[config.mk]
export PLATFORM = ihp-sg13g2
export DESIGN_NAME = id_ex_stage
export DESIGN_NICKNAME = d
export VERILOG_FILES = /design/src/rtl/core_pkg.sv /design/src/rtl/load_use_detect.sv /design/src/rtl/id_ex_stage.sv
export SDC_FILE = /design/constraint.sdc
export NUM_CORES = 1
export LEC_CHECK = 0
export ABC_AREA = 1
export BUFFER_PORTS_ARGS = -buffer_cell sg13g2_buf_4
export CAP_MARGIN = 20
export CORE_AREA = 24 24 179 182
export CTS_CLUSTER_SIZE = 4
export DETAILED_ROUTE_END_ITERATION = 10
export DIE_AREA = 0 0 203 206
export GPL_TIMING_DRIVEN = 0
export PLACE_DENSITY = 0.92
export SLEW_MARGIN = 20
export SYNTH_ARGS = -nofsm -noshare
export SYNTH_HDL_FRONTEND = slang
export SYNTH_SLANG_ARGS = --single-unit
[constraint.sdc]
create_clock -name clk -period 2.3 [get_ports clk]
set_input_delay 0.46 -clock clk [delete_from_list [all_inputs] [get_ports clk]]
set_output_delay 0.46 -clock clk [all_outputs]
set_load 0.02 [all_outputs]
[src/rtl/core_pkg.sv]
// Shared core definitions: datapath width, result-source encodings and the
// decode control bundle carried down the pipeline.
package core_pkg;

  localparam int XLEN     = 32;
  localparam int ALUCTL_W = 3;

  localparam logic [1:0] RES_ALU  = 2'b00;
  localparam logic [1:0] RES_LOAD = 2'b01;
  localparam logic [1:0] RES_PC4  = 2'b10;

  typedef struct packed {
    logic                regwrite;
    logic [1:0]          resultsrc;
    logic                memwrite;
    logic                jump;
    logic                branch;
    logic [ALUCTL_W-1:0] alucontrol;
    logic                alusrc;
  } ctrl_t;

  localparam ctrl_t CTRL_NOP = '0;

endpackage

[src/rtl/load_use_detect.sv]
// Combinational load-use interlock: flags a decode instruction that reads the
// destination of a load currently in E, and derives the fetch/decode stall.
module load_use_detect
  import core_pkg::*;
(
  input  logic       i_valid_e,
  input  logic [1:0] i_resultsrc_e,
  input  logic [4:0] i_rd_e,
  input  logic [4:0] i_rs1_d,
  input  logic [4:0] i_rs2_d,
  input  logic       i_flush_e,
  output logic       o_lu,
  output logic       o_stall_fd
);

  logic w_is_load;
  logic w_src_match;

  // x0 is hardwired zero, so a load targeting it never creates a dependency.
  assign w_is_load   = i_valid_e & (i_resultsrc_e == RES_LOAD) & (i_rd_e != 5'd0);
  assign w_src_match = (i_rd_e == i_rs1_d) | (i_rd_e == i_rs2_d);

  assign o_lu = w_is_load & w_src_match;

  // A flush redirects fetch, so stalling would only swallow the redirect.
  assign o_stall_fd = o_lu & ~i_flush_e;

endmodule

[src/rtl/id_ex_stage.sv]
// ID/EX pipeline register with load-use bubble insertion and flush squash.
// Optional build macro IDEX_X0_GUARD_EN: never mark a write to x0 as a regwrite.
module id_ex_stage
  import core_pkg::*;
#(
  parameter int XLEN     = core_pkg::XLEN,
  parameter int ALUCTL_W = core_pkg::ALUCTL_W
) (
  input  logic                clk,
  input  logic                rst_n,

  input  logic [XLEN-1:0]     pc_d,
  input  logic [XLEN-1:0]     pc_plus4_d,
  input  logic [XLEN-1:0]     rd1_d,
  input  logic [XLEN-1:0]     rd2_d,
  input  logic [XLEN-1:0]     immext_d,
  input  logic [4:0]          rs1_d,
  input  logic [4:0]          rs2_d,
  input  logic [4:0]          rd_d,
  input  logic                regwrite_d,
  input  logic                memwrite_d,
  input  logic                jump_d,
  input  logic                branch_d,
  input  logic                alusrc_d,
  input  logic [1:0]          resultsrc_d,
  input  logic [ALUCTL_W-1:0] alucontrol_d,
  input  logic                flush_e,

  output logic [XLEN-1:0]     pc_e,
  output logic [XLEN-1:0]     pc_plus4_e,
  output logic [XLEN-1:0]     rd1_e,
  output logic [XLEN-1:0]     rd2_e,
  output logic [XLEN-1:0]     immext_e,
  output logic [4:0]          rs1_e,
  output logic [4:0]          rs2_e,
  output logic [4:0]          rd_e,
  output logic                regwrite_e,
  output logic                memwrite_e,
  output logic                jump_e,
  output logic                branch_e,
  output logic                alusrc_e,
  output logic [1:0]          resultsrc_e,
  output logic [ALUCTL_W-1:0] alucontrol_e,
  output logic                valid_e,
  output logic                stall_fd
);

  logic [XLEN-1:0] r_pc;
  logic [XLEN-1:0] r_pc_plus4;
  logic [XLEN-1:0] r_rd1;
  logic [XLEN-1:0] r_rd2;
  logic [XLEN-1:0] r_immext;
  logic [4:0]      r_rs1;
  logic [4:0]      r_rs2;
  logic [4:0]      r_rd;
  ctrl_t           r_ctrl;
  logic            r_valid;

  ctrl_t           w_ctrl_d;
  logic            w_lu;
  logic            w_bubble;

  always_comb begin
    w_ctrl_d            = CTRL_NOP;
    w_ctrl_d.regwrite   = regwrite_d;
    w_ctrl_d.resultsrc  = resultsrc_d;
    w_ctrl_d.memwrite   = memwrite_d;
    w_ctrl_d.jump       = jump_d;
    w_ctrl_d.branch     = branch_d;
    w_ctrl_d.alucontrol = alucontrol_d;
    w_ctrl_d.alusrc     = alusrc_d;
`ifdef IDEX_X0_GUARD_EN
    // Keeps forwarding from ever matching a "write" to x0.
    if (rd_d == 5'd0) begin
      w_ctrl_d.regwrite = 1'b0;
    end
`else
`endif
  end

  load_use_detect u_load_use_detect (
    .i_valid_e     (r_valid),
    .i_resultsrc_e (r_ctrl.resultsrc),
    .i_rd_e        (r_rd),
    .i_rs1_d       (rs1_d),
    .i_rs2_d       (rs2_d),
    .i_flush_e     (flush_e),
    .o_lu          (w_lu),
    .o_stall_fd    (stall_fd)
  );

  assign w_bubble = flush_e | w_lu;

  // On a load-use bubble decode is held upstream, so the same instruction
  // is presented again and captured on the following edge.
  always_ff @(posedge clk or negedge rst_n) begin
    if (!rst_n) begin
      r_pc       <= '0;
      r_pc_plus4 <= '0;
      r_rd1      <= '0;
      r_rd2      <= '0;
      r_immext   <= '0;
      r_rs1      <= '0;
      r_rs2      <= '0;
      r_rd       <= '0;
      r_ctrl     <= CTRL_NOP;
      r_valid    <= 1'b0;
    end else if (w_bubble) begin
      r_pc       <= '0;
      r_pc_plus4 <= '0;
      r_rd1      <= '0;
      r_rd2      <= '0;
      r_immext   <= '0;
      r_rs1      <= '0;
      r_rs2      <= '0;
      r_rd       <= '0;
      r_ctrl     <= CTRL_NOP;
      r_valid    <= 1'b0;
    end else begin
      r_pc       <= pc_d;
      r_pc_plus4 <= pc_plus4_d;
      r_rd1      <= rd1_d;
      r_rd2      <= rd2_d;
      r_immext   <= immext_d;
      r_rs1      <= rs1_d;
      r_rs2      <= rs2_d;
      r_rd       <= rd_d;
      r_ctrl     <= w_ctrl_d;
      r_valid    <= 1'b1;
    end
  end

  assign pc_e         = r_pc;
  assign pc_plus4_e   = r_pc_plus4;
  assign rd1_e        = r_rd1;
  assign rd2_e        = r_rd2;
  assign immext_e     = r_immext;
  assign rs1_e        = r_rs1;
  assign rs2_e        = r_rs2;
  assign rd_e         = r_rd;
  assign regwrite_e   = r_ctrl.regwrite;
  assign resultsrc_e  = r_ctrl.resultsrc;
  assign memwrite_e   = r_ctrl.memwrite;
  assign jump_e       = r_ctrl.jump;
  assign branch_e     = r_ctrl.branch;
  assign alucontrol_e = r_ctrl.alucontrol;
  assign alusrc_e     = r_ctrl.alusrc;
  assign valid_e      = r_valid;

endmodule

=== Word level (Yosys, flattened, before mapping) ===
Cells that the tools add are included.

* Register bits: 186
* Latch bits: 0
* RAM bits: 0
* ROM bits: 0
* Output and inout port bits: 187
* Word-level logic and storage cells: 37
* Memories kept: 0

* Add/sub/neg operators: 0
* Multiply operators: 0
* Div/mod/pow operators: 0
* Magnitude comparators: 0
* Eq/ne operators: 3
* Shift-type cells: 0
* Muxes and demuxes: 10
* Bitwise gates (word level): 7
* Reductions and logical operators: 1

{| class="wikitable"
|+ Operators by type and width
! kind !! number
|-
| two-way mux 32 bit || 5
|-
| two-way mux 5 bit || 3
|-
| == test 5 bit || 2
|-
| two-way mux 10 bit || 1
|-
| nonzero test 5 bit || 1
|-
| bitwise AND 1 bit || 4
|-
| == test 2 x 1 -> 1 bit (second input constant) || 1
|-
| bitwise OR 1 bit || 2
|-
| two-way mux 1 bit || 1
|-
| inverter 1 bit || 1
|}

=== Depth between registers and ports, before layout ===
Gate-level depths: netlist of the first run.

* Word-level depth: 6
* Mapped depth: 11
* Mapped depth without buffers: 8

=== By module ===
A second synthesis of the first run with hierarchy kept.

* Cells, all modules: 628
* Area total of the unflattened synthesis: 14428.1 sq um

{| class="wikitable"
|+ Modules (own cells, without submodules)
! module !! times used !! cells an instance !! area each (sq um)
|-
| id_ex_stage || 1 || 599 || 14119.7
|-
| load_use_detect || 1 || 29 || 308.4
|}

=== Worst setup path before layout of the first run ===
No wires, ideal clock.

* Path type: input to output
* Start: input rs1_d[3]
* End: output stall_fd
* Arrival: 0.951 ns
* Required time: 1.840 ns
* Setup slack: 0.889 ns
* Cell stages on the path: 7
* Buffers on the path: 0
* Cell sequence: xnor2_1 -> nand2_1 -> nor2_1 -> nand2_1 -> nand2_1 -> nand2_2 -> nor2_1

* Word-level cells in the longest chain between the ends: 4

{| class="wikitable"
|+ RTL lines
! what !! line !! RTL
|-
| from (decl) || id_ex_stage.sv:17 || <nowiki>input logic [4:0] rs1_d,</nowiki>
|-
| == test 5 bit || load_use_detect.sv:21 || <nowiki>assign w_src_match = (i_rd_e == i_rs1_d) | (i_rd_e == i_rs2_d);</nowiki>
|-
| bitwise OR 1 bit || load_use_detect.sv:21 ||
|-
| bitwise AND 1 bit || load_use_detect.sv:23 || <nowiki>assign o_lu = w_is_load & w_src_match;</nowiki>
|-
| bitwise AND 1 bit || load_use_detect.sv:26 || <nowiki>assign o_stall_fd = o_lu & ~i_flush_e;</nowiki>
|-
| to (decl) || id_ex_stage.sv:45 || <nowiki>output logic stall_fd</nowiki>
|}

Every way passes these cells.

=== Worst setup path in the final report of the first run ===
* Start: register r_rd[0], in the netlist rd_e[0]
* End: register r_rd2[0], in the netlist rd2_e[0]

* Word-level cells in the longest chain between the ends: 5
* Elaborated cells on any way between the ends: 8
* Classes of those cells: 2 x eq/ne; 1 x mux; 4 x bitwise; 1 x reduce/logical

{| class="wikitable"
|+ RTL lines
! what !! line !! RTL
|-
| from (decl) || id_ex_stage.sv:55 || <nowiki>logic [4:0] r_rd;</nowiki>
|-
| from (signal assigned) || id_ex_stage.sv:127 || <nowiki>r_rd <= rd_d;</nowiki>
|-
| == test 5 bit or nonzero test 5 bit (tied branches) || load_use_detect.sv:21, load_use_detect.sv:20 ||
|-
| bitwise OR 1 bit or bitwise AND 1 bit (tied branches) || load_use_detect.sv:21, load_use_detect.sv:20 ||
|-
| bitwise AND 1 bit * || load_use_detect.sv:23 ||
|-
| bitwise OR 1 bit * || id_ex_stage.sv:92 || <nowiki>assign w_bubble = flush_e | w_lu;</nowiki>
|-
| two-way mux 32 bit * || id_ex_stage.sv:108 || <nowiki>end else if (w_bubble) begin</nowiki>
|-
| to (signal assigned) || id_ex_stage.sv:123 || <nowiki>r_rd2 <= rd2_d;</nowiki>
|-
| to (decl) || id_ex_stage.sv:51 || <nowiki>logic [XLEN-1:0] r_rd2;</nowiki>
|}

Every way passes the cells marked *; elsewhere a longest branch is shown, timed or not.

==> reports/summary.txt, run 1 <==
RUN STATUS
------------------------------------------------------------------------------------------
Run status                                                                    finished with violations
Violations in the final reports                                               fanout limit

LAYOUT
------------------------------------------------------------------------------------------
Final nets                                                                            1086
Share of final-layout standard cells stronger than drive strength 1                  49.4%
Ant. Diodes                                                                              0
Final instance area                                                             18900 um^2
Area grow syn2layout                                                                 63.7%

TIMING
------------------------------------------------------------------------------------------
Final period utilization                                                             79.8%
Clock skew after layout                                                         0.00765 ns
Final count of negative-setup-slack endpoints                                            0
Total Neg Setup Slack                                                                 0 ns
Highest clock rate                                                                 545 MHz
Hold WS                                                                           0.234 ns
Hold Violations, Final                                                                   0
Tmin final                                                                         1.83 ns
Max-slew violation count                                                                 0
RSZ-0062 raised after global routing                                                    no
Worst slew margin                                                                    80.6%
Number of max-fanout violations in the final report                                      1
Tightest Pin Transition                                                           0.486 ns

ROUTE
------------------------------------------------------------------------------------------
DRC violation total after the first TritonRoute iteration                              222
DRT Metal2 WL                                                                      19.3 mm
Number of DRC violations after detailed routing                                          0
Detailed-route via count                                                              4599
Routed wirelength normalized by instance count                                     38.6 um
Vias per Instance                                                                     5.10
Number of iterations in the first detailed-routing pass                                  4
Metal4 wire length                                                                  639 um
Count of nets left with antenna violations after detail routing                          0
Top layer used by detailed routing                                                  Metal5
Routed length on Metal3                                                            14.8 mm
Drt total wl                                                                       34.8 mm

FLOORPLANNING
------------------------------------------------------------------------------------------
Count of pins on the block boundary                                                    375
Std-Cell Core Area                                                              24000 um^2
Die boundary height                                                                 206 um
Horizontal extent of the die                                                        203 um
Initial core utilization                                                             48.2%
Well tap count                                                                           0
Num rows                                                                                41
Die area                                                                        41800 um^2

CRITICAL PATH
------------------------------------------------------------------------------------------
Critical path start-end classification                                        register to register
Data arrival time at the worst-slack endpoint                                      2.07 ns
Critical Path Fanout Max                                                                 8
Startpoint kind of the worst setup timing path                                    register
Type of destination of the critical path                                          register
Req. time, crit path                                                               2.54 ns

PWR
------------------------------------------------------------------------------------------
Power per cell area                                                            444 nW/um^2
Static power due to leakage                                                         554 nW
Peak VDD IR                                                                        6.79 mV

CLOCKING
------------------------------------------------------------------------------------------
Clock edge transition at the registers on the reported setup and hold paths        0.03 ns
Number of gates resized after cts                                                        0
Clock tree from TritonCTS                                                             done
CTS Hold Bufs                                                                            0
Number of clock buffers inserted by TritonCTS                                           49
Sinks on the clock net                                                                 186
Number of levels in the clock H-tree                                                     5
Number of setup buffers added after CTS                                                  0
Latest clock arrival within the worst-skew pair                                    0.37 ns
Worst-case clock buffer depth                                                            3
CTS Root Buffer Type                                                                 buf_8

LOGIC SYNTHESIS
------------------------------------------------------------------------------------------
Area leader, netlist                                                              dfrbpq_1
Number of storage elements in the synthesis netlist                                    186
Number of instances in the synthesized netlist                                         420
Average cell area after synthesis                                                27.5 um^2
Warning count from the yosys run                                                         1
Share of synthesized area occupied by flip-flops and latches                         79.0%
Library cells used by synthesis                                                         14
Net count after synthesis                                                              608
Fraction of post-synthesis cell area in the top cell type by area                    79.0%
Cells taking the most area after synthesis                                    dfrbpq_1 79%, nor2b_1 15%, buf_8 3.3%, xnor2_1 0.88%, buf_16 0.39%
Summed instance area of the synthesized netlist                                 11500 um^2

GLOBAL ROUTING
------------------------------------------------------------------------------------------
First-pass GRT wire length                                                         47.6 mm
Vias in the first global route                                                        5047
Initial antenna violation count                                                          0
Largest net degree at the start of global routing                                       17
Global routing usage summed across all routing layers                                11.0%
Total grt overflow                                                                       0

WORST HOLD PATH
------------------------------------------------------------------------------------------
Worst min path class                                                          input port to register

PLACED DESIGN
------------------------------------------------------------------------------------------
RePlAce Congestion                                                                   0.630
Number of buffers added on ports                                                       374
DP HPWL                                                                            28.3 mm
Post-placement cell area                                                        17400 um^2

FLOW RUN
------------------------------------------------------------------------------------------
Max-cap violations                                                                       0

[critical path, cell delays in order (launching register included)]
cell and delay [ns]:
dfrbpq_1 0.23, xnor2_1 0.11, nand2_1 0.06, nor2_1 0.09, nand2_1 0.06, nand2_1 0.05
nand2_2 0.06, nand2_2 0.05, buf_8 0.08, buf_16 0.07, buf_1 0.38, buf_8 0.18
buf_1 0.19, nor2b_1 0.09
[cell families after synthesis]
| family | after synthesis | share of synthesized area [%] |
|---|---|---|
| AND/OR/NAND/NOR | 200 | 15.6 |
| flip-flops | 186 | 79.0 |
| buffers and inverters | 23 | 4.07 |
| XOR/XNOR | 10 | 1.26 |
| AO/OA/AOI/OAI | 1 | 0.0786 |
[cell usage in the layout, fill, tap and decap left out]
master,n
xnor2_1,7
buf_2,4
buf_16,17
nor3_1,1
buf_1,53
nor2b_1,185
nand2_2,2
nand2_1,6
xor2_1,3
nor2_1,5
inv_1,8
buf_4,374
dfrbpq_1,186
a21oi_1,1
buf_8,49
nand3b_1,1
[per-stage QoR]
step / utilization [%] / instances / worst slack (ns) / total power, mW
after floorplan: - / 420 / 0.889 / 4.85
after global placement: 70.8 / 794 / 0.444 / 5.30
final: 78.9 / 902 / 0.465 / 8.39
after detailed placement: 72.4 / 847 / 0.198 / 5.34
after CTS: 78.9 / 902 / 0.469 / 8.41
after global routing: 78.9 / 902 / 0.326 / 8.58
[report_power, final]
| group | total [mW] | internal, mW | switching (mW) |
|---|---|---|---|
| combinational | 0.733 | 0.425 | 0.308 |
| sequential | 4.58 | 4.54 | 0.0391 |
| clock | 3.08 | 2.07 | 1.01 |
| total | 8.39 | 7.03 | 1.35 |
[routing by layer]
layer,global-route usage [%],vias up
Metal2,28.5,2120
Metal1,-,2408
Metal5,0,-
Metal3,16.5,69
Metal4,0.330,2
[registers in the layout, summed over array words and instances, names as in the netlist]
register / flops
branch_e: 1
rs2_e: 5
regwrite_e: 1
rd1_e: 32
immext_e: 32
memwrite_e: 1
pc_e: 32
jump_e: 1
alucontrol_e: 3
rs1_e: 5
alusrc_e: 1
valid_e: 1
rd2_e: 32
pc_plus4_e: 32
rd_e: 5
resultsrc_e: 2
[cell type report]
class,instances,area (um^2)
clock inverter,6,32.7
fill,777,5070
sequential,186,9110
multi-input combinational,211,1960
buffer,21,459
timing repair buffer,427,5810
clock buffer,49,1500
inverter,2,10.9
[Yosys cell counts]
cell,instances
dfrbpq_1,186
inv_1,2
buf_2,4
xor2_1,3
nand2_2,2
nor2_1,5
nor3_1,1
nand3b_1,1
nor2b_1,185
xnor2_1,7
nand2_1,6
buf_8,16
a21oi_1,1
buf_16,1
[final timing paths]
path | from | end | slack [ns] | cells past startpoint
min in group asynchronous | rst_n | resultsrc_e[1] | 0.59 | 3
hold / removal | pc_plus4_d[25] | pc_plus4_e[25] | 0.23 | 2
setup / recovery | rd_e[0] | rd2_e[0] | 0.47 | 13
hold reg to reg | resultsrc_e[0] | rs1_e[4] | 0.63 | 7
max in group asynchronous | rst_n | alucontrol_e[0] | 1.03 | 5
setup reg to reg | rd_e[0] | rd2_e[0] | 0.47 | 13
Note: power is estimated with default switching activity, not from simulation.
==> inputs of run 2 (changes only) <==
- ABC_AREA: 1 -> 0
- CORE_AREA: 24 24 179 182 -> 24 24 188 191
- DIE_AREA: 0 0 203 206 -> 0 0 212 215
- PLACE_DENSITY: 0.92 -> 0.87
- clock period: 2.3 -> 1.75 ns (I/O delays scaled with it)
==> reports/summary.txt, run 2 <==
FLOW RUN
------------------------------------------------------------------------------------------
Max-cap violations                                                                       0   unchanged

CRITICAL PATH
------------------------------------------------------------------------------------------
Critical R2R Launch                                                                rd_e[1]
Data arrival time at the worst-slack endpoint                                      1.79 ns   -0.28 ns
Startpoint of the worst setup timing path                                          rd_e[1]
Critical path start-end classification                                        register to register
Number of buffer and inverter instances along the worst setup path                       5   unchanged
Req. time, crit path                                                               1.99 ns   -0.55 ns
Critical Path, Cell by Cell                                                   xor2_1 -> nor3_2 -> a22oi_1 -> o21ai_1 -> buf_4 -> buf_8 -> buf_2 -> buf_8 -> buf_1 -> nor2_1
Startpoint kind of the worst setup timing path                                    register
Slowest library cell on the worst path                                            dfrbpq_1
Type of destination of the critical path                                          register
Critical Path Fanout Max                                                                 8   unchanged
Worst path most repeated cell                                                        buf_8
Gate family responsible for the most delay along the worst path               buffers and inverters
Slowest stage delay, CP                                                            0.22 ns   -0.16 ns

PLACED DESIGN
------------------------------------------------------------------------------------------
Post-placement cell area                                                        18000 um^2   +3.7%
DP HPWL                                                                            29.4 mm   +4.0%
Worst setup slack after placement                                                -0.280 ns   -0.478 ns
RePlAce Congestion                                                                   0.609   -3.3%
Cells after DPL                                                                       1027   +21%
Number of buffers added on ports                                                       374   unchanged

TIMING
------------------------------------------------------------------------------------------
Hold WS                                                                           0.122 ns   -0.112 ns
Final count of negative-setup-slack endpoints                                            0   unchanged
Tightest Pin Transition                                                           0.247 ns   -0.239 ns
Hold Violations, Final                                                                   0   unchanged
Clock skew after layout                                                         0.00542 ns   -0.00223 ns
Final period utilization                                                             88.2%   +8.4 points
Tmin final                                                                         1.54 ns   -0.292 ns
RSZ-0062 raised after global routing                                                    no
Number of max-fanout violations in the final report                                      1   unchanged
Worst slew margin                                                                    90.2%   +9.5 points
Final worst slack                                                                 0.207 ns   -0.258 ns
Total Neg Setup Slack                                                                 0 ns   unchanged
Max-slew violation count                                                                 0   unchanged
Highest clock rate                                                                 648 MHz   +19%

CLOCKING
------------------------------------------------------------------------------------------
Latest clock arrival within the worst-skew pair                                    0.37 ns   about the same
Worst-case clock buffer depth                                                            3   unchanged
Clock edge transition at the registers on the reported setup and hold paths        0.03 ns   about the same
Number of levels in the clock H-tree                                                     5   unchanged
Clock tree from TritonCTS                                                             done
Sinks on the clock net                                                                 186   unchanged
CTS Root Buffer Type                                                                 buf_8
Number of setup buffers added after CTS                                                  0   unchanged
Number of clock buffers inserted by TritonCTS                                           49   unchanged

LOGIC SYNTHESIS
------------------------------------------------------------------------------------------
Warning count from the yosys run                                                         1   unchanged
Average cell area after synthesis                                                20.3 um^2   -26%
Summed instance area of the synthesized netlist                                 12200 um^2   +5.6%
Most common cell in the synthesized netlist                                          inv_1
Library cells used by synthesis                                                         15   +1
Number of storage elements in the synthesis netlist                                    186   unchanged
Net count after synthesis                                                              789   +30%
Primary flip-flop cell chosen by synthesis mapping                                dfrbpq_1
Area leader, netlist                                                              dfrbpq_1
Most frequent cells after synthesis                                           189 x inv_1, 187 x nor2_1, 186 x dfrbpq_1
Number of instances in the synthesized netlist                                         601   +43%
Fraction of post-synthesis cell area in the top cell type by area                    74.8%   -4.2 points
Share of synthesized area occupied by flip-flops and latches                         74.8%   -4.2 points
Cells taking the most area after synthesis                                    dfrbpq_1 75%, nor2_1 11%, inv_1 8.4%, buf_8 2.9%, xor2_1 1.2%

LAYOUT
------------------------------------------------------------------------------------------
Final nets                                                                            1266   +17%
Ant. Diodes                                                                              0   unchanged
Layout Utilization                                                                   73.4%   -5.4 points
Commonest non-fill, non-tap cell in the layout                                       buf_4
Post-route insts no fill                                                              1082   +20%
Share of final-layout standard cells stronger than drive strength 1                  41.3%   -8.1 points
Area grow syn2layout                                                                 60.4%
Final instance area                                                             19500 um^2   +3.4%
Commonest non-fill, non-tap cells in the layout                               376 x buf_4, 195 x inv_1, 187 x nor2_1, 186 x dfrbpq_1, 50 x buf_1

WORST HOLD PATH
------------------------------------------------------------------------------------------
Worst min path class                                                          input port to register
Hold Path Origin                                                              immext_d[21]

ROUTE
------------------------------------------------------------------------------------------
Routed wirelength normalized by instance count                                     32.1 um   -17%
Number of DRC violations after detailed routing                                          0   unchanged
Metal4 wire length                                                                  368 um   -42%
DRC violation total after the first TritonRoute iteration                              224   +0.90%
Count of nets left with antenna violations after detail routing                          0   unchanged
Drt total wl                                                                       34.8 mm   unchanged
Routed length on Metal3                                                            14.6 mm   -1.7%
Detailed-route via count                                                              4998   +8.7%
Number of iterations in the first detailed-routing pass                                  4   unchanged
Vias per Instance                                                                     4.62   -9.4%
DRT Metal2 WL                                                                      19.8 mm   +2.7%

GLOBAL ROUTING
------------------------------------------------------------------------------------------
Vias in the first global route                                                        5371   +6.4%
Largest net degree at the start of global routing                                       17   unchanged
Total grt overflow                                                                       0   unchanged
Initial antenna violation count                                                          0   unchanged
Global routing usage summed across all routing layers                                10.0%   -0.93 points
First-pass GRT wire length                                                         48.1 mm   +1.1%

PWR
------------------------------------------------------------------------------------------
Power per cell area                                                            562 nW/um^2   +27%
Power, Total                                                                       11.0 mW   +31%
Static power due to leakage                                                         653 nW   +18%
Peak VDD IR                                                                        5.28 mV   -22%

FLOORPLANNING
------------------------------------------------------------------------------------------
Count of pins on the block boundary                                                    375   unchanged
Horizontal extent of the die                                                        212 um   +4.4%
Initial core utilization                                                             45.8%   -2.4 points
Std-Cell Core Area                                                              26600 um^2   +11%
Well tap count                                                                           0   unchanged
Die area                                                                        45600 um^2   +9.0%
Die boundary height                                                                 215 um   +4.4%
Num rows                                                                                43   +4.9%

RUN STATUS
------------------------------------------------------------------------------------------
Run status                                                                    finished with violations
Violations in the final reports                                               fanout limit

==> run 2: what timing repair did <==
action	4_1_cts	5_1_grt
hold buffers	0	0
endpoints found under the setup margin	64	72
hold endpoints to repair	0	0
gates resized for setup	1	2
==> run 2: worst reg2reg max path: cells and delay by family, from the launching register on <==
kind,cells,stage delay [ns]
buffers and inverters,5,0.68
XOR/XNOR,1,0.13
AO/OA/AOI/OAI,2,0.23
flip-flops,1,0.22
AND/OR/NAND/NOR,2,0.17
==> run 2: cell type report <==
class                      instances  area (um^2)
sequential                       186         9110
multi-input combinational        205         1590
inverter                         189         1030
clock inverter                     6         32.7
fill                            1086         7070
clock buffer                      49         1500
buffer                            21          450
timing repair buffer             426         5820
==> run 2: path summary, 6_finish.rpt <==
| check | to | slack (ns) | depth (start not counted) |
|---|---|---|---|
| min in group asynchronous | rs1_e[2] | 0.46 | 3 |
| worst min-delay path | immext_e[21] | 0.12 | 3 |
| worst max register to register | rd1_e[28] | 0.21 | 10 |
| worst max-delay path | rd1_e[28] | 0.21 | 10 |
| max in group asynchronous | rd1_e[19] | 0.61 | 5 |
| worst min register to register | rd1_e[31] | 0.66 | 7 |
==> run 2: kinds of logic after synthesis <==
kind of cell	after synthesis	share of synthesized area (%)
buffers and inverters	210	12.1
and+or+nand+nor	192	11.6
DFF	186	74.8
xor gates and xnor gates	10	1.19
AOI/OAI and AO/OA	3	0.238
==> run 2: metal layers <==
layer   share of wire, %  track usage (%)
Metal5                 0                0
Metal4               1.1            0.176
Metal3                42             15.0
Metal2                57             26.3
==> run 2: where the power goes <==
group          switching, mW  total, mW  internal [mW]
registers             0.0490       6.01           5.96
logic                  0.434      0.944          0.509
clock network           1.30       4.02           2.72
==> inputs of run 3 (changes only) <==
- ABC_AREA: 0 -> 1
- CORE_AREA: 24 24 188 191 -> 24 24 186 189
- DIE_AREA: 0 0 212 215 -> 0 0 210 213
- PLACE_DENSITY: 0.87 -> 0.86
==> reports/summary.txt, run 3 (synthesized netlist as in run 1, its figures left out) <==
PLACED DESIGN
------------------------------------------------------------------------------------------
Cells after DPL                                                                        846   -18%
Worst setup slack after placement                                                -0.183 ns   +0.0971 ns
DP HPWL                                                                            27.7 mm   -5.8%
RePlAce Congestion                                                                   0.633   +3.9%
Number of buffers added on ports                                                       374   unchanged

CLOCKING
------------------------------------------------------------------------------------------
Number of clock buffers inserted by TritonCTS                                           49   unchanged
Number of levels in the clock H-tree                                                     5   unchanged
Worst-case clock buffer depth                                                            3   unchanged
CTS Hold Bufs                                                                            0   unchanged
Sinks on the clock net                                                                 186   unchanged
Clock edge transition at the registers on the reported setup and hold paths        0.03 ns   about the same
Latest clock arrival within the worst-skew pair                                    0.37 ns   about the same
Clock tree from TritonCTS                                                             done
CTS Root Buffer Type                                                                 buf_8

FLOW RUN
------------------------------------------------------------------------------------------
Max-cap violations                                                                       0   unchanged

ROUTE
------------------------------------------------------------------------------------------
Number of iterations in the first detailed-routing pass                                  4   unchanged
Number of DRC violations after detailed routing                                          0   unchanged
DRC violation total after the first TritonRoute iteration                              196   -13%
Drt total wl                                                                       32.9 mm   -5.3%
Detailed-route via count                                                              4526   -9.4%
Count of nets left with antenna violations after detail routing                          0   unchanged
Vias per Instance                                                                     5.02   +8.7%
Routed wirelength normalized by instance count                                     36.6 um   +14%

TIMING
------------------------------------------------------------------------------------------
Hold Violations, Final                                                                   0   unchanged
Clock skew after layout                                                         0.00471 ns   -0.000709 ns
Hold WS                                                                           0.128 ns   +0.00666 ns
RSZ-0062 raised after global routing                                                    no
Total Neg Setup Slack                                                                 0 ns   unchanged
Tightest Pin Transition                                                           0.246 ns   -0.000327 ns
Final worst slack                                                                 0.180 ns   -0.0278 ns
Final count of negative-setup-slack endpoints                                            0   unchanged
Number of max-fanout violations in the final report                                      1   unchanged
Tmin final                                                                         1.57 ns   +0.0278 ns
Worst slew margin                                                                    90.2%   about the same
Highest clock rate                                                                 637 MHz   -1.8%
Final period utilization                                                             89.7%   +1.6 points
Max-slew violation count                                                                 0   unchanged

FLOORPLANNING
------------------------------------------------------------------------------------------
Horizontal extent of the die                                                        210 um   -0.94%
Std-Cell Core Area                                                              26300 um^2   -1.2%
Die area                                                                        44700 um^2   -1.9%
Num rows                                                                                43   unchanged
Well tap count                                                                           0   unchanged
Die boundary height                                                                 213 um   -0.93%
Initial core utilization                                                             43.9%   -1.9 points
Count of pins on the block boundary                                                    375   unchanged

CRITICAL PATH
------------------------------------------------------------------------------------------
Req. time, crit path                                                               1.99 ns   about the same
Critical Path Fanout Max                                                                 8   unchanged
Startpoint kind of the worst setup timing path                                    register
Data arrival time at the worst-slack endpoint                                      1.82 ns   +0.03 ns
Type of destination of the critical path                                          register
Critical path start-end classification                                        register to register

GLOBAL ROUTING
------------------------------------------------------------------------------------------
Global routing usage summed across all routing layers                                9.69%   -0.34 points
Vias in the first global route                                                        4993   -7.0%
Initial antenna violation count                                                          0   unchanged
Total grt overflow                                                                       0   unchanged
Largest net degree at the start of global routing                                       17   unchanged
First-pass GRT wire length                                                         45.7 mm   -4.9%

PWR
------------------------------------------------------------------------------------------
Int Pwr                                                                            9.24 mW   +0.52%
Switching component of the power                                                   1.74 mW   -2.2%
Power, Total                                                                       11.0 mW   about the same
Power per cell area                                                            582 nW/um^2   +3.5%
Sequential group share of total power                                                54.8%   about the same
Combinational share of power                                                          8.6%   about the same
Relative contribution of the clock network to total power                            36.6%   about the same
Static power due to leakage                                                         686 nW   +5.1%
Peak VDD IR                                                                        6.25 mV   +18%
Switching share of power                                                             15.8%   -0.37 points

RUN STATUS
------------------------------------------------------------------------------------------
Run status                                                                    finished with violations
Violations in the final reports                                               fanout limit

LAYOUT
------------------------------------------------------------------------------------------
Share of final-layout standard cells stronger than drive strength 1                  49.6%   +8.3 points
Commonest non-fill, non-tap cells in the layout                               374 x buf_4, 186 x dfrbpq_1, 185 x nor2b_1, 51 x buf_1, 49 x buf_8
Commonest non-fill, non-tap cell in the layout                                       buf_4
Area grow syn2layout                                                                 63.7%
Ant. Diodes                                                                              0   unchanged
Number of fillers in the final layout                                                 1034   -4.8%
Post-route insts no fill                                                               901   -17%
Final nets                                                                            1085   -14%

WORST HOLD PATH
------------------------------------------------------------------------------------------
Worst min path class                                                          input port to register

==> run 3: cell types whose count changed in the layout (fill, tap and decap cells not counted), moves of 2 or more <==
| cell | before | now |
|---|---|---|
| inv_1 | 195 | 8 |
| nor2b_1 | 0 | 185 |
| nor2_1 | 187 | 5 |
| xnor2_1 | 0 | 7 |
| xor2_1 | 10 | 3 |
| nand2_1 | 0 | 6 |
| buf_4 | 376 | 374 |
| nand2_2 | 0 | 2 |
==> run 3: through the flow <==
| stage | util (%) | area, um^2 |
|---|---|---|
| after floorplan | - | 11500 |
| after global placement | 64.5 | 17000 |
| after detailed placement | 66.0 | 17300 |
| after CTS | 71.8 | 18900 |
| after global routing | 71.8 | 18900 |
| final | 71.8 | 18900 |
==> run 3: power groups by stage <==
stage / clock, mW / combinational [mW] / sequential, mW
floorplan: 0 / 0.194 / 6.18
finish: 4.02 / 0.949 / 6.01
global placement: 0 / 0.909 / 6.06
detailed placement: 0 / 0.957 / 6.06
CTS: 4.07 / 0.962 / 6.01
global route: 4.23 / 1.01 / 6.02
==> run 3: path summary, 6_finish.rpt <==
kind                           startpoint         to  slack [ns]  depth (start not counted)
hold reg to reg            resultsrc_e[0]   rs1_e[4]        0.62                          7
setup reg to reg                  rd_e[3]  rd1_e[18]        0.18                         13
max in group asynchronous           rst_n  rd1_e[18]        0.28                          7
hold / removal                   rd2_d[4]   rd2_e[4]        0.13                          2
min in group asynchronous           rst_n  rd1_e[27]        0.50                          3
setup / recovery                  rd_e[3]  rd1_e[18]        0.18                         13
==> run 3: repair_timing <==
item | in CTS | in global routing
setup buffers | 0 | 0
resized for setup | 1 | 0
setup endpoints to repair | 64 | 0
==> run 3: final cells by class <==
class / count / area [um^2] / share of cell area, %
Buffer: 21 / 459 / 2.43
Clock buffer: 49 / 1500 / 7.97
Clock inverter: 6 / 32.7 / 0.173
Inverter: 2 / 10.9 / 0.0577
Multi-Input combinational cell: 211 / 1960 / 10.4
Sequential cell: 186 / 9110 / 48.3
Timing Repair Buffer: 426 / 5810 / 30.8
==> run 3: critical path: stages (launching register included) <==
cell      delay (ns)
dfrbpq_1        0.23
xnor2_1         0.12
nand2_1         0.07
nor2_1          0.07
nand2_1         0.06
nand2_1         0.05
nand2_2         0.06
nand2_2         0.04
buf_8           0.08
buf_8           0.07
buf_1           0.22
buf_8           0.14
buf_1           0.16
nor2b_1         0.07
==> run 3: routing by layer <==
metal   share of wire, %  wire [um]  track usage (%)  vias up
Metal3                46      15300             16.1       36
Metal5             0.085         28                0        -
Metal4              0.69        228           0.0889        2
Metal2                53      17400             23.4     2086
Metal1                 -          -                -     2402
